===== config.mk =====
export PLATFORM = asap7
export DESIGN_NAME = div_unit
export DESIGN_NICKNAME = d
export VERILOG_FILES = /design/src/rtl/div_unit.sv
export SDC_FILE = /design/constraint.sdc
export NUM_CORES = 1
export LEC_CHECK = 0
export BUFFER_PORTS_ARGS = -buffer_cell BUFx4_ASAP7_75t_R
export CAP_MARGIN = 30
export CORE_MARGIN = 1.2
export CORE_UTILIZATION = 45
export CORNER = TC
export DETAILED_ROUTE_END_ITERATION = 8
export GPL_TIMING_DRIVEN = 0
export HOLD_SLACK_MARGIN = 3.0
export SETUP_SLACK_MARGIN = 20.0
export SYNTH_ARGS = -nofsm -noshare
export SYNTH_HDL_FRONTEND = slang
export SYNTH_SLANG_ARGS = --single-unit

===== constraint.sdc =====
# times in ps, capacitances in fF
create_clock -name clk -period 840 [get_ports clk]
set_input_delay 168 -clock clk [delete_from_list [all_inputs] [get_ports clk]]
set_output_delay 168 -clock clk [all_outputs]
set_load 5 [all_outputs]

===== src/rtl/div_unit.sv =====
// div_unit: iterative restoring divider (signed DIV / unsigned DIVU).
//
// A request is taken from IDLE when validIn is high. The operand magnitudes are
// divided with one shift-subtract step per cycle for WIDTH cycles. The sign fix
// is then applied, and the result is registered into Lo (quotient) and Hi
// (remainder). validOut pulses for one cycle in DONE. Dropping validIn while
// busy abandons the divide and leaves Hi/Lo untouched.
//
// Ports:
//   clk       rising-edge clock for all state
//   resetn    asynchronous active-low reset
//   validIn   request; the initiator holds it high while it waits for the result
//   sign      1 = signed divide, 0 = unsigned (sampled at start only)
//   SrcA      dividend (sampled at start only)
//   SrcB      divisor (sampled at start only)
//   validOut  one-cycle result-valid pulse
//   Hi        remainder
//   Lo        quotient
//   busy      high while a divide is in progress (CALC and FIX)
module div_unit #(
  parameter int WIDTH = 32
) (
  input  logic             clk,
  input  logic             resetn,
  input  logic             validIn,
  input  logic             sign,
  input  logic [WIDTH-1:0] SrcA,
  input  logic [WIDTH-1:0] SrcB,
  output logic             validOut,
  output logic [WIDTH-1:0] Hi,
  output logic [WIDTH-1:0] Lo,
  output logic             busy
);

  localparam int CW = $clog2(WIDTH);

  typedef enum logic [1:0] {IDLE, CALC, FIX, DONE} state_t;

  state_t           state, state_next;
  logic [CW-1:0]    count;
  logic [WIDTH-1:0] quot;
  logic [WIDTH-1:0] rem;
  logic [WIDTH-1:0] divisor;
  logic [WIDTH-1:0] dividend_raw;
  logic             neg_quot;
  logic             neg_rem;
  logic             div_zero;
  logic [WIDTH:0]   rem_shift;
  logic [WIDTH:0]   diff;
  logic [WIDTH-1:0] quot_fixed;
  logic [WIDTH-1:0] rem_fixed;
  logic             last_iter;

  // The partial remainder always stays below the divisor. Because of that,
  // bit WIDTH of a WIDTH+1-bit difference is a valid borrow flag for the
  // restoring step.
  assign rem_shift  = {rem, quot[WIDTH-1]};
  assign diff       = rem_shift - {1'b0, divisor};
  assign last_iter  = (count == CW'(WIDTH - 1));
  assign quot_fixed = neg_quot ? -quot : quot;
  assign rem_fixed  = neg_rem  ? -rem  : rem;

  // State register
  always_ff @(posedge clk or negedge resetn) begin
    if (!resetn) begin
      state <= IDLE;
    end else begin
      state <= state_next;
    end
  end

  // Next-state and status outputs; losing validIn while busy aborts to IDLE
  always_comb begin
    state_next = state;
    validOut   = 1'b0;
    busy       = 1'b0;
    case (state)
      IDLE: begin
        if (validIn) state_next = CALC;
      end
      CALC: begin
        busy = 1'b1;
        if (!validIn)       state_next = IDLE;
        else if (last_iter) state_next = FIX;
      end
      FIX: begin
        busy = 1'b1;
        if (!validIn) state_next = IDLE;
        else          state_next = DONE;
      end
      DONE: begin
        validOut   = 1'b1;
        state_next = IDLE;
      end
      default: state_next = IDLE;
    endcase
  end

  // Datapath: operand capture, shift-subtract iterations, result write.
  // The quotient register starts out holding the dividend magnitude. Its
  // top bit is shifted into the remainder each step, and the new quotient
  // bit enters at the bottom.
  always_ff @(posedge clk or negedge resetn) begin
    if (!resetn) begin
      count        <= '0;
      quot         <= '0;
      rem          <= '0;
      divisor      <= '0;
      dividend_raw <= '0;
      neg_quot     <= 1'b0;
      neg_rem      <= 1'b0;
      div_zero     <= 1'b0;
      Hi           <= '0;
      Lo           <= '0;
    end else begin
      case (state)
        IDLE: begin
          if (validIn) begin
            neg_quot     <= sign & (SrcA[WIDTH-1] ^ SrcB[WIDTH-1]);
            neg_rem      <= sign & SrcA[WIDTH-1];
            div_zero     <= (SrcB == '0);
            dividend_raw <= SrcA;
            quot         <= (sign && SrcA[WIDTH-1]) ? -SrcA : SrcA;
            divisor      <= (sign && SrcB[WIDTH-1]) ? -SrcB : SrcB;
            rem          <= '0;
            count        <= '0;
          end
        end
        CALC: begin
          if (validIn) begin
            if (!diff[WIDTH]) begin
              rem  <= diff[WIDTH-1:0];
              quot <= {quot[WIDTH-2:0], 1'b1};
            end else begin
              rem  <= rem_shift[WIDTH-1:0];
              quot <= {quot[WIDTH-2:0], 1'b0};
            end
            count <= count + 1'b1;
          end
        end
        FIX: begin
          // Divide by zero gives an all-ones quotient and returns the
          // dividend exactly as it was presented, with no sign fix.
          if (validIn) begin
            Lo <= div_zero ? '1 : quot_fixed;
            Hi <= div_zero ? dividend_raw : rem_fixed;
          end
        end
        default: ;
      endcase
    end
  end

endmodule


* Word-level counts from Yosys, hierarchy flattened
Cells that the tools add are included.
** Word-level totals
- ROM bits :: 0
- Logic and storage cells :: 61
- Register bits after elaboration :: 202
- Memories :: 0
- Memory bits (writable) :: 0
- Latch bits :: 0
** Operators by class
- Reductions and logical operators :: 10
- Bitwise gates (word level) :: 3
- Magnitude comparators :: 0
- Multiplexer cells :: 24
- Multipliers :: 0
- Equal/unequal tests :: 7
- $add $sub $neg :: 6
- Shift-type cells :: 0
- Divide/modulo/power cells :: 0
** Operators with widths (number)
- 32-bit two-way mux :: 11
- 32-bit negator :: 4
- 32-bit one-hot mux with 2 select lines :: 2
- 33-bit by 32-bit subtractor with 33-bit output :: 1
- 32-bit logical NOT :: 1
- 5-bit two-way mux :: 2
- 5-bit one-hot mux with 2 select lines :: 1
- 2-bit two-way mux :: 4
- 2-bit one-hot mux with 4 select lines :: 1
- 2-bit AND reduction :: 3
- 5-bit by 1-bit adder with 5-bit output, second input constant :: 1
- 5-bit equality test, second input constant :: 1
- 2-bit equality test, second input constant :: 2
- 2-bit != test, second input constant :: 2
- 1-bit two-way mux :: 3
- 3-bit != test, second input constant :: 1
- 3-bit AND reduction :: 1
- 1-bit bitwise AND :: 2
- 2-bit by 1-bit equality test with 1-bit output, second input constant :: 1
- 1-bit logical AND :: 2
- 2-bit logical NOT :: 1
- 2-bit nonzero test :: 1
- 2-bit OR reduction :: 1
- 1-bit bitwise XOR :: 1

* Logic depth before layout (Yosys ltp)
Gate-level depths: netlist (run 1).
- Word-level depth :: 4
- Depth in mapped cells :: 14
- Depth with buffers taken out :: 13

* Worst setup path before layout (run 1)
OpenSTA, ideal clock, no wires.
- Kind :: input to register
- Start point :: input port SrcB[4]
- End point :: register div_zero
- Data required time :: 813.9 ps
- Cell stages on the path :: 11
- Setup time :: 26.1 ps
- Slack :: 221.4 ps
- Data arrival time :: 592.5 ps
- Path through :: OR5x1 OR5x1 OR5x1 BUFx3 OR3x1 OR2x2 OR3x1 OR4x1 OR3x1 OR3x1 OAI21x1
** Between the ends
- Cells in the longest elaborated chain, start to end :: 1
** RTL lines
- from (decl) :: line 28 : input logic [WIDTH-1:0] SrcB,
- 32-bit logical NOT :: line 121 : div_zero <= (SrcB == '0);
- to (signal assigned) :: line 121
- to (decl) :: line 47 : logic div_zero;
Every way passes these cells.
A chain may end at the register's enable or synchronous reset.

* Worst setup path in the final report (run 1)
- Start point :: input port SrcB[3]
- End point :: register div_zero
The elaborated chain is that of the path after synthesis.

==> results of run 1 <==
## power by group through the flow
stage / combinational, W / sequential [W] / clock [W]
2_1_floorplan: 0.000379 / 0.000420 / 0
6_report: 0.000513 / 0.000429 / 0.000246
3_3_place_gp: 0.000509 / 0.000434 / 0
3_5_place_dp: 0.000514 / 0.000435 / 0
4_1_cts: 0.000516 / 0.000429 / 0.000248
5_1_grt: 0.000536 / 0.000434 / 0.000257
## critical path, stage by stage
cell and delay [ps]:
BUFx4 25, OR5x1 62, OR5x1 68, OR5x1 51, BUFx3 26, OR3x1 35
OR2x2 29, OR3x1 42, OR4x1 54, OR3x1 43, OR3x1 36, OAI21x1 9
## area by class of cell
class,count,area [um2]
Clock buffer,23,5.686
Inverter,141,6.167
Fill cell,2573,215.3
Multi-Input combinational cell,1089,122.0
Tie cell,202,8.835
Buffer,91,6.648
Sequential cell,202,76.57
Timing Repair Buffer,135,14.83
Tap cell,158,4.607
## how the worst max path moves through the flow
stage	start	end	slack [ps]	depth (start not counted)
after global placement	SrcB[3]	div_zero$_DFFE_PN0P_	157	12
after floorplan	SrcB[4]	div_zero$_DFFE_PN0P_	221	11
after CTS	SrcB[3]	div_zero$_DFFE_PN0P_	248	12
after global routing	SrcB[3]	div_zero$_DFFE_PN0P_	238	12
final	SrcB[3]	div_zero$_DFFE_PN0P_	246	12
after detailed placement	SrcB[3]	div_zero$_DFFE_PN0P_	158	12
## layer usage
layer  part of all wire, %  track usage, %
M7                       0               0
M6                       0               0
M5                     1.8           1.606
M4                      10           2.936
M3                      46           22.10
M2                      41           29.93
## Yosys cell counts (6+ instances only)
cell | number | area share (%)
XNOR2x2 | 139 | 11
AND3x1 | 59 | 2.4
AOI21x1 | 35 | 1.9
NOR2x1 | 52 | 2.2
OAI21x1 | 47 | 2.6
AND5x1 | 8 | 0.44
OR2x2 | 50 | 2.1
INVx1 | 141 | 2.9
NAND3x1 | 16 | 1.2
AND4x1 | 17 | 0.82
DFFASRHQNx1 | 202 | 36
NAND2x1 | 54 | 2.2
AO221x1 | 29 | 2.0
OR5x1 | 7 | 0.39
MAJx2 | 11 | 0.68
XOR2x2 | 29 | 2.2
OA21x2 | 84 | 4.1
AO21x1 | 171 | 7.1
OR3x1 | 46 | 1.9
OR4x1 | 6 | 0.29
OA211x2 | 37 | 2.0
AO32x1 | 34 | 1.9
AO22x1 | 16 | 0.99
AOI22x1 | 23 | 1.6
BUFx2 | 90 | 3.1
AND2x2 | 94 | 3.9
## sequential cells by signal, summed over array words and instances, names as in the netlist, 2 cells and up
signal / cells
Hi: 32
Lo: 32
dividend_raw: 32
divisor: 32
quot: 32
rem: 32
count: 5
state: 2
## cell usage in the layout (no fill, tap or decap), types with 8 or more instances in the layout
master and n:
DFFASRHQNx1 202, TIEHIx1 202, AO21x1 171, INVx1 141
XNOR2x2 139, BUFx4 131, AND2x2 94, BUFx2 92
OA21x2 84, AND3x1 59, NAND2x1 54, NOR2x1 52
OR2x2 50, OAI21x1 47, OR3x1 46, OA211x2 37
AOI21x1 35, AO32x1 34, XOR2x2 29, AO221x1 29
AOI22x1 23, AND4x1 17, AO22x1 16, NAND3x1 16
BUFx16f 12, MAJx2 11, AND5x1 8
## cell families (layout without fill, tap and decap cells)
group | count (synthesis) | after routing
buffers and inverters | 232 | 390
flip-flops | 202 | 202
XOR/XNOR | 169 | 169
other | 1 | 202
AO/OA/AOI/OAI | 497 | 497
adder cells (fa/ha/maj) | 12 | 12
AND/OR/NAND/NOR | 411 | 411
## stage by stage
| stage | power (W) | cells |
|---|---|---|
| 5_1_grt | 0.001228 | 2041 |
| 3_5_place_dp | 0.0009488 | 2018 |
| 2_1_floorplan | 0.0007983 | 1725 |
| 3_3_place_gp | 0.0009433 | 2015 |
| 6_report | 0.001188 | 2041 |
| 4_1_cts | 0.001193 | 2041 |
==> flow_metrics.tcl, run 1 <==
set metrics [dict create \
    r2r_end "rem[18]$_DFFE_PN0P_" \
    clockRootBuffer "BUFx8" \
    netlist_area_um2 211.5 \
    wl_per_cell_um 2.799 \
    overflow 0 \
    p_per_area_nw_per_um2 4842 \
    fin_crit_ps 593.5 \
    core_area_um2 460.7 \
    p_leak_nw 190.4 \
    cts_tree "done" \
    wl_m2_mm 2.366 \
    routed-wl-m3_mm 2.647 \
    dpl-instance-area_um2 239.7 \
    antenna-diode-count 0 \
    relSlewSlack_pct 54.69 \
    synthSimpleGateAreaFrac_pct 17.99 \
    cts_resized 0 \
    ys_seq_area_share_pct 36.21 \
    drv_cap 0 \
    antenna_left 0 \
    place_ws_ps 158.1 \
    io_buffers 132 \
    holdCritStartpoint "Lo[2]$_DFFE_PN0P_" \
    dr.pass1.iters 4 \
    wl_m4_um 593 \
    r2r_slack_ps 273 \
    ys.flop_type "DFFASRHQNx1" \
    r2r_cells 14 \
    pwr-share-comb_pct 43.2 \
    crit_type "in2reg" \
    postCtsSetupBuffers 0 \
    synth-xor-area-share_pct 12.82 \
    vdd_ir_drop_max_v 0.003088 \
    synthArstFlopShare_pct 100.0 \
    p_clk_share_pct 20.7 \
    gp_congestion 0.5920 \
    num_vias 16180 \
    io_pins 134 \
    finalSetupTns_ps 0 \
    drive_above_1_share_pct 37.55 \
    clkTransAtPathRegs_ps 15 \
    grt_setup_unrepaired "false" \
    sw_frac_of_total_pct 37.34 \
    wirelength_mm 5.712 \
    tightestPinTransition_ps 145.0 \
    worstPathRequired_ps 900 \
    worst_setup_path_start_kind "input port" \
    timing.fmax_mhz 1685 \
    remaining_drc_errors 0 \
    hold_viol 0 \
    internal-power_w 0.0007444 \
    cts_inserted_buffers 14 \
    fin_worst_skew_ps 8.321 \
    cp_max_fo 8 \
    synth_comb_area_leader "compound AO/OA/AOI/OAI gates" \
    hold_path_class "reg2reg" \
    synth-adder-area-share_pct 0.7790 \
    p_sw_w 0.0004438 \
    viasPerCell 7.929 \
    clkSinkCount 202 \
    synth_warnings 1 \
    fin_ws_ps 246.5 \
    setup_viol 0 \
    syn2layout_area_growth_pct 16.04 \
    ys_types 39 \
    grt_max_degree 64 \
    status "finished, final reports clean" \
    insertion_delay_ps 85 \
    arrival_ps 654 \
    htreeDepth 1 \
    finalCritPeriodShare_pct 70.66 \
    final_nets 1945 \
    ctsHoldBuffers 0 \
    synth_seq_cells 202 \
    row_count 79 \
    clockBufferDepth 3 \
    r2r_start "rem[0]$_DFFE_PN0P_" \
    first_iter_violations 439 \
    utilization_pct 53.26 \
    start_util_pct 45.90 \
    avgSynthCellArea_um2 0.1388 \
    die_h_um 24.08 \
    synthCells 1524 \
    post-dp-hpwl_mm 4.541 \
    dieWidth_um 24.08 \
    die_area_um2 579.8 \
    drv_slew 0 \
    final_cell_area_um2 245.4 \
    synth_compound_area_share_pct 26.12 \
    whs_endpoint "Lo[2]$_DFFE_PN0P_" \
    seqPwrFrac_pct 36.1 \
    holdWs_ps 56.96 \
    grt_pass1_vias 14260 \
    grt.total_usage_pct 11.54 \
    grt_first_pass_wirelength_mm 8.500 \
    holdPathStages 1 \
    crit_path_end_kind "flop" \
]
Power figures use the tool's default switching activity.
==> run 2, diff against run 1 <==
- clock period: 840 -> 550 ps (I/O delays scaled with it)
==> flow_metrics.tcl, run 2 (synthesized netlist as in run 1, its figures left out) <==
set metrics [dict create \
    final_nets 1952 \
    cp_max_fo 10 \
    finalCritPeriodShare_pct 94.66 \
    pwr-share-comb_pct 43.5 \
    place_inst 2018 \
    clockBufferDepth 3 \
    p_sw_w 0.0006799 \
    gp_congestion 0.5932 \
    die_h_um 24.08 \
    fin_ws_ps 29.38 \
    relSlewSlack_pct 53.51 \
    cpPeakStageDelay_ps 54 \
    antenna-diode-count 0 \
    crit_type "reg2reg" \
    wl_m2_mm 2.343 \
    p_clk_share_pct 20.8 \
    die_area_um2 579.8 \
    cp_cell_sequence "BUFx2 > INVx2 > FAx1 > INVx1 > MAJx2 > MAJx2 > AO21x1 > AO211x2 > AO21x1 > XNOR2x2 > BUFx3 > BUFx6f > AND2x2 > AO21x1" \
    viasPerCell 7.965 \
    dr.pass1.iters 4 \
    n_fill_cell 2529 \
    timing.fmax_mhz 1921 \
    clockRootBuffer "BUFx8" \
    arrival_ps 581 \
    worstPathRequired_ps 610 \
    drv_slew 0 \
    holdWs_ps 21.53 \
    grt_max_degree 58 \
    fin_worst_skew_ps 8.135 \
    setup_viol 0 \
    row_count 79 \
    clkTransAtPathRegs_ps 16 \
    drive_above_1_share_pct 38.02 \
    worst_setup_path_start_kind "flop" \
    cts_inserted_buffers 14 \
    tightestPinTransition_ps 148.8 \
    fin_crit_ps 520.6 \
    routed-wl-m3_mm 2.598 \
    crit_path_top_delay_cell "DFFASRHQNx1" \
    crit_top_cell "AO21x1" \
    status "finished, final reports clean" \
    grt_first_pass_wirelength_mm 8.433 \
    remaining_drc_errors 0 \
    num_vias 16320 \
    core_area_um2 460.7 \
    grt_setup_unrepaired "true" \
    dieWidth_um 24.08 \
    sw_frac_of_total_pct 37.33 \
    internal-power_w 0.001141 \
    p_per_area_nw_per_um2 7390 \
    cts_tree "done" \
    antenna_left 0 \
    layoutNonFillerInstCount 2049 \
    seqPwrFrac_pct 35.8 \
    layout_common_cells "202 x DFFASRHQNx1, 202 x TIEHIx1, 171 x AO21x1" \
    insertion_delay_ps 85 \
    grt.total_usage_pct 11.48 \
    io_buffers 132 \
    hold_path_class "in2async" \
    wl_m4_um 613 \
    first_iter_violations 423 \
    htreeDepth 1 \
    io_pins 134 \
    hold_viol 0 \
    clkSinkCount 202 \
    crit_path_end_kind "flop" \
    place_ws_ps -56.32 \
    p_leak_nw 192.0 \
    post-dp-hpwl_mm 4.515 \
    drv_cap 0 \
    vdd_ir_drop_max_v 0.004100 \
    start_util_pct 45.90 \
    wirelength_mm 5.706 \
    grt_pass1_vias 14200 \
    overflow 0 \
    wl_per_cell_um 2.785 \
    syn2layout_area_growth_pct 16.53 \
]
-- run 2: cell types whose count changed in the layout (fill, tap and decap cells not counted), moves of 2 or more --
| cell | delta |
|---|---|
| AND4x1 | -2 |
| BUFx3 | +8 |
| BUFx2 | -3 |
| AND4x2 | +2 |
-- run 2: worst max-delay path, delay by kind of cell, from the launching register on --
| kind | cells | cell delay (ps) |
|---|---|---|
| simple gates | 1 | 36 |
| compound gates | 4 | 131 |
| xor+xnor | 1 | 37 |
| flops | 1 | 54 |
| fa+ha+maj | 3 | 95 |
| buf+inv | 5 | 134 |
-- run 2: metal layers --
layer	GRT usage, %	vias to the layer above	part of all wire (%)
M1	-	5810	-
M2	29.93	9242	41
M3	21.56	1135	46
M4	2.975	130	11
M5	1.967	3	2.6
M6	0	0	0.053
M7	0	-	0
-- run 2: what timing repair did --
action,4_1_cts,5_1_grt
setup buffers,4,3
hold buffers,0,0
gates resized for setup,5,5
setup endpoints to repair,26,25
pin swaps,0,1
-- run 2: layout make-up --
class                   count  area, um2  area share, %
flip-flops and latches    202      76.57          31.07
repair buffers            142      15.44          6.265
plain buffers              91      6.780          2.751
clock buffers              23      5.686          2.307
well taps                 158      4.607          1.869
clock inverters             1    0.08748        0.03550
multi-input cells        1089      122.3          49.61
inverters                 141      6.182          2.508
tie cells                 202      8.835          3.585
-- run 2: path summary, 6_finish.rpt --
kind	depth (start not counted)	slack, ps	to	start
setup reg to reg	14	29	rem[18]$_DFFE_PN0P_	rem[0]$_DFFE_PN0P_
setup / recovery	14	29	rem[18]$_DFFE_PN0P_	rem[0]$_DFFE_PN0P_
hold / removal	1	22	Lo[17]$_DFFE_PN0P_	resetn
max in group asynchronous	3	363	rem[9]$_DFFE_PN0P_	resetn
hold reg to reg	1	56	Lo[16]$_DFFE_PN0P_	Lo[16]$_DFFE_PN0P_
min in group clk	2	56	state[1]$_DFFE_PN0P_	validIn
-- run 2: metrics by stage --
stage	util (%)	total power (W)	setup TNS, ps	area [um2]
floorplan	-	0.001219	0	220.3
global placement	51.73	0.001441	-293.4	238.4
detailed placement	52.03	0.001448	-304.6	239.7
CTS	53.41	0.001826	0	246.1
global route	53.49	0.001881	0	246.4
finish	53.49	0.001821	0	246.4
-- run 2: power by group through the flow --
stage / clock network [W] / logic [W] / registers (W)
global placement: 0 / 0.000778 / 0.000662
finish: 0.000378 / 0.000792 / 0.000651
global route: 0.000394 / 0.000827 / 0.000660
CTS: 0.000381 / 0.000793 / 0.000652
detailed placement: 0 / 0.000785 / 0.000663
floorplan: 0 / 0.000578 / 0.000641
==> run 3, diff against run 2 <==
- BUFFER_PORTS_ARGS: -buffer_cell BUFx4_ASAP7_75t_R -> not set
- DONT_BUFFER_PORTS: not set -> 1
- TNS_END_PERCENT: not set -> 5
==> flow_metrics.tcl, run 3 (synthesized netlist as in run 1, its figures left out) <==
set metrics [dict create \
    status "finished, final reports clean" \
    crit_path_end_kind "flop" \
    core_area_um2 460.7 \
    timing.fmax_mhz 1906 \
    worst_setup_path_start_kind "flop" \
    clockBufferDepth 3 \
    place_inst 1883 \
    layoutNonFillerInstCount 1915 \
    p_per_area_nw_per_um2 7237 \
    grtUsagem3_pct 20.64 \
    grt_first_pass_wirelength_mm 8.201 \
    cp_max_fo 8 \
    worstPathRequired_ps 611 \
    finalSetupTns_ps 0 \
    relSlewSlack_pct 3.724 \
    finalCritPeriodShare_pct 95.38 \
    grt_setup_unrepaired "true" \
    post-dp-hpwl_mm 4.382 \
    dr.pass1.iters 4 \
    num_vias 15610 \
    antenna-diode-count 0 \
    grt_pass1_vias 13550 \
    setup_viol 0 \
    first_iter_violations 353 \
    clockRootBuffer "BUFx8" \
    grtUsagem2_pct 28.78 \
    insertion_delay_ps 86 \
    use_m4_pct 3.515 \
    overflow 0 \
    htreeDepth 1 \
    tightestPinTransition_ps 308.1 \
    wl_per_cell_um 2.938 \
    row_count 79 \
    fin_worst_skew_ps 9.662 \
    syn2layout_area_growth_pct 9.804 \
    r2r_cells 10 \
    clkSinkCount 202 \
    utilization_pct 50.40 \
    vdd_ir_drop_max_v 0.004969 \
    io_buffers 0 \
    viasPerCell 8.150 \
    antenna_left 0 \
    grt_most_used_layer "M2" \
    cts_inserted_buffers 14 \
    crit_type "reg2reg" \
    clkTransAtPathRegs_ps 18 \
    remaining_drc_errors 0 \
    dieWidth_um 24.08 \
    wirelength_mm 5.627 \
    r2r_slack_ps 25 \
    fin_crit_ps 524.6 \
    io_pins 134 \
    die_h_um 24.08 \
    drive_above_1_share_pct 33.18 \
    arrival_ps 586 \
    die_area_um2 579.8 \
    drv_slew 0 \
    final_nets 1818 \
    p_leak_nw 173.7 \
    start_util_pct 45.90 \
    cp-startpoint "quot[4]$_DFFE_PN0P_" \
    hold_viol 0 \
    cts_tree "done" \
    hold_path_class "in2async" \
    r2r_start "quot[4]$_DFFE_PN0P_" \
    r2r_end "Lo[28]$_DFFE_PN0P_" \
    gp_congestion 0.5952 \
    crit_path_top_delay_cell "DFFASRHQNx1" \
    grt.total_usage_pct 11.25 \
    grt_max_degree 203 \
    cpPeakStageDelay_ps 73 \
    layout_common_cells "202 x DFFASRHQNx1, 202 x TIEHIx1, 171 x AO21x1" \
    drv_cap 0 \
    cp_cell_sequence "AND5x1 > AND4x1 > AND4x1 > AND3x1 > AND5x2 > AND5x1 > AO21x1 > OA21x2 > XNOR2x2 > AOI22x1" \
]
[run 3: changes by cell type in the layout (fill, tap and decap cells not counted)]
cell	change
BUFx24	-2
CKINVDCx5p33	+1
BUFx2	+1
BUFx3	-1
BUFx4f	-1
BUFx6f	-1
AND4x2	-2
BUFx4	-131
AND4x1	+2
[run 3: worst max path at each step]
stage / to / slack (ps) / depth (start not counted)
6_report: Lo[28]$_DFFE_PN0P_ / 25 / 10
5_1_grt: Lo[28]$_DFFE_PN0P_ / 12 / 10
4_1_cts: rem[29]$_DFFE_PN0P_ / 19 / 14
3_5_place_dp: div_zero$_DFFE_PN0P_ / -30 / 11
3_3_place_gp: div_zero$_DFFE_PN0P_ / -30 / 11
2_1_floorplan: div_zero$_DFFE_PN0P_ / 13 / 11
[run 3: power by group]
group | switching [W] | internal (W)
Sequential | 0.000110 | 0.000543
Clock | 0.000163 | 0.000215
Combinational | 0.000379 | 0.000270
[run 3: area by class of cell]
cell class / instances / area, um2
clock buffers: 22 / 5.613
multi-input cells: 1089 / 122.2
flip-flops and latches: 202 / 76.57
tie cells: 202 / 8.835
plain buffers: 91 / 6.751
fillers: 2497 / 228.5
repair buffers: 8 / 1.021
inverters: 141 / 6.182
clock inverters: 2 / 0.4082
well taps: 158 / 4.607
[run 3: per-layer routing]
layer  wire length (um)  part of all wire, %
M7                    0                    0
M3                 2513                   45
M5                  206                  3.7
M4                  657                   12
M6                    5                0.089
M2                 2244                   40
[run 3: per-stage QoR]
stage	power, W	instance area (um2)	hold WS (ps)	setup slack (ps)
floorplan	0.001219	220.3	55.18	12.91
global placement	0.001295	224.9	56.68	-29.56
detailed placement	0.001301	224.9	57.22	-30.39
CTS	0.001680	231.6	6.372	18.96
global route	0.001736	232.2	3.563	12.44
finish	0.001681	232.2	5.080	25.42
[run 3: critical path: cells and delay by family (launching register included)]
family | cells | cell delay (ps)
simple gates | 6 | 311
compound gates | 3 | 77
flops | 1 | 73
xor+xnor | 1 | 35
[run 3: repair_timing]
action                                  4_1_cts  5_1_grt
setup buffers                                 5        0
endpoints found under the setup margin       26       20
resized for setup                             5        2
hold buffers                                  0        2
endpoints found under the hold margin         0        7
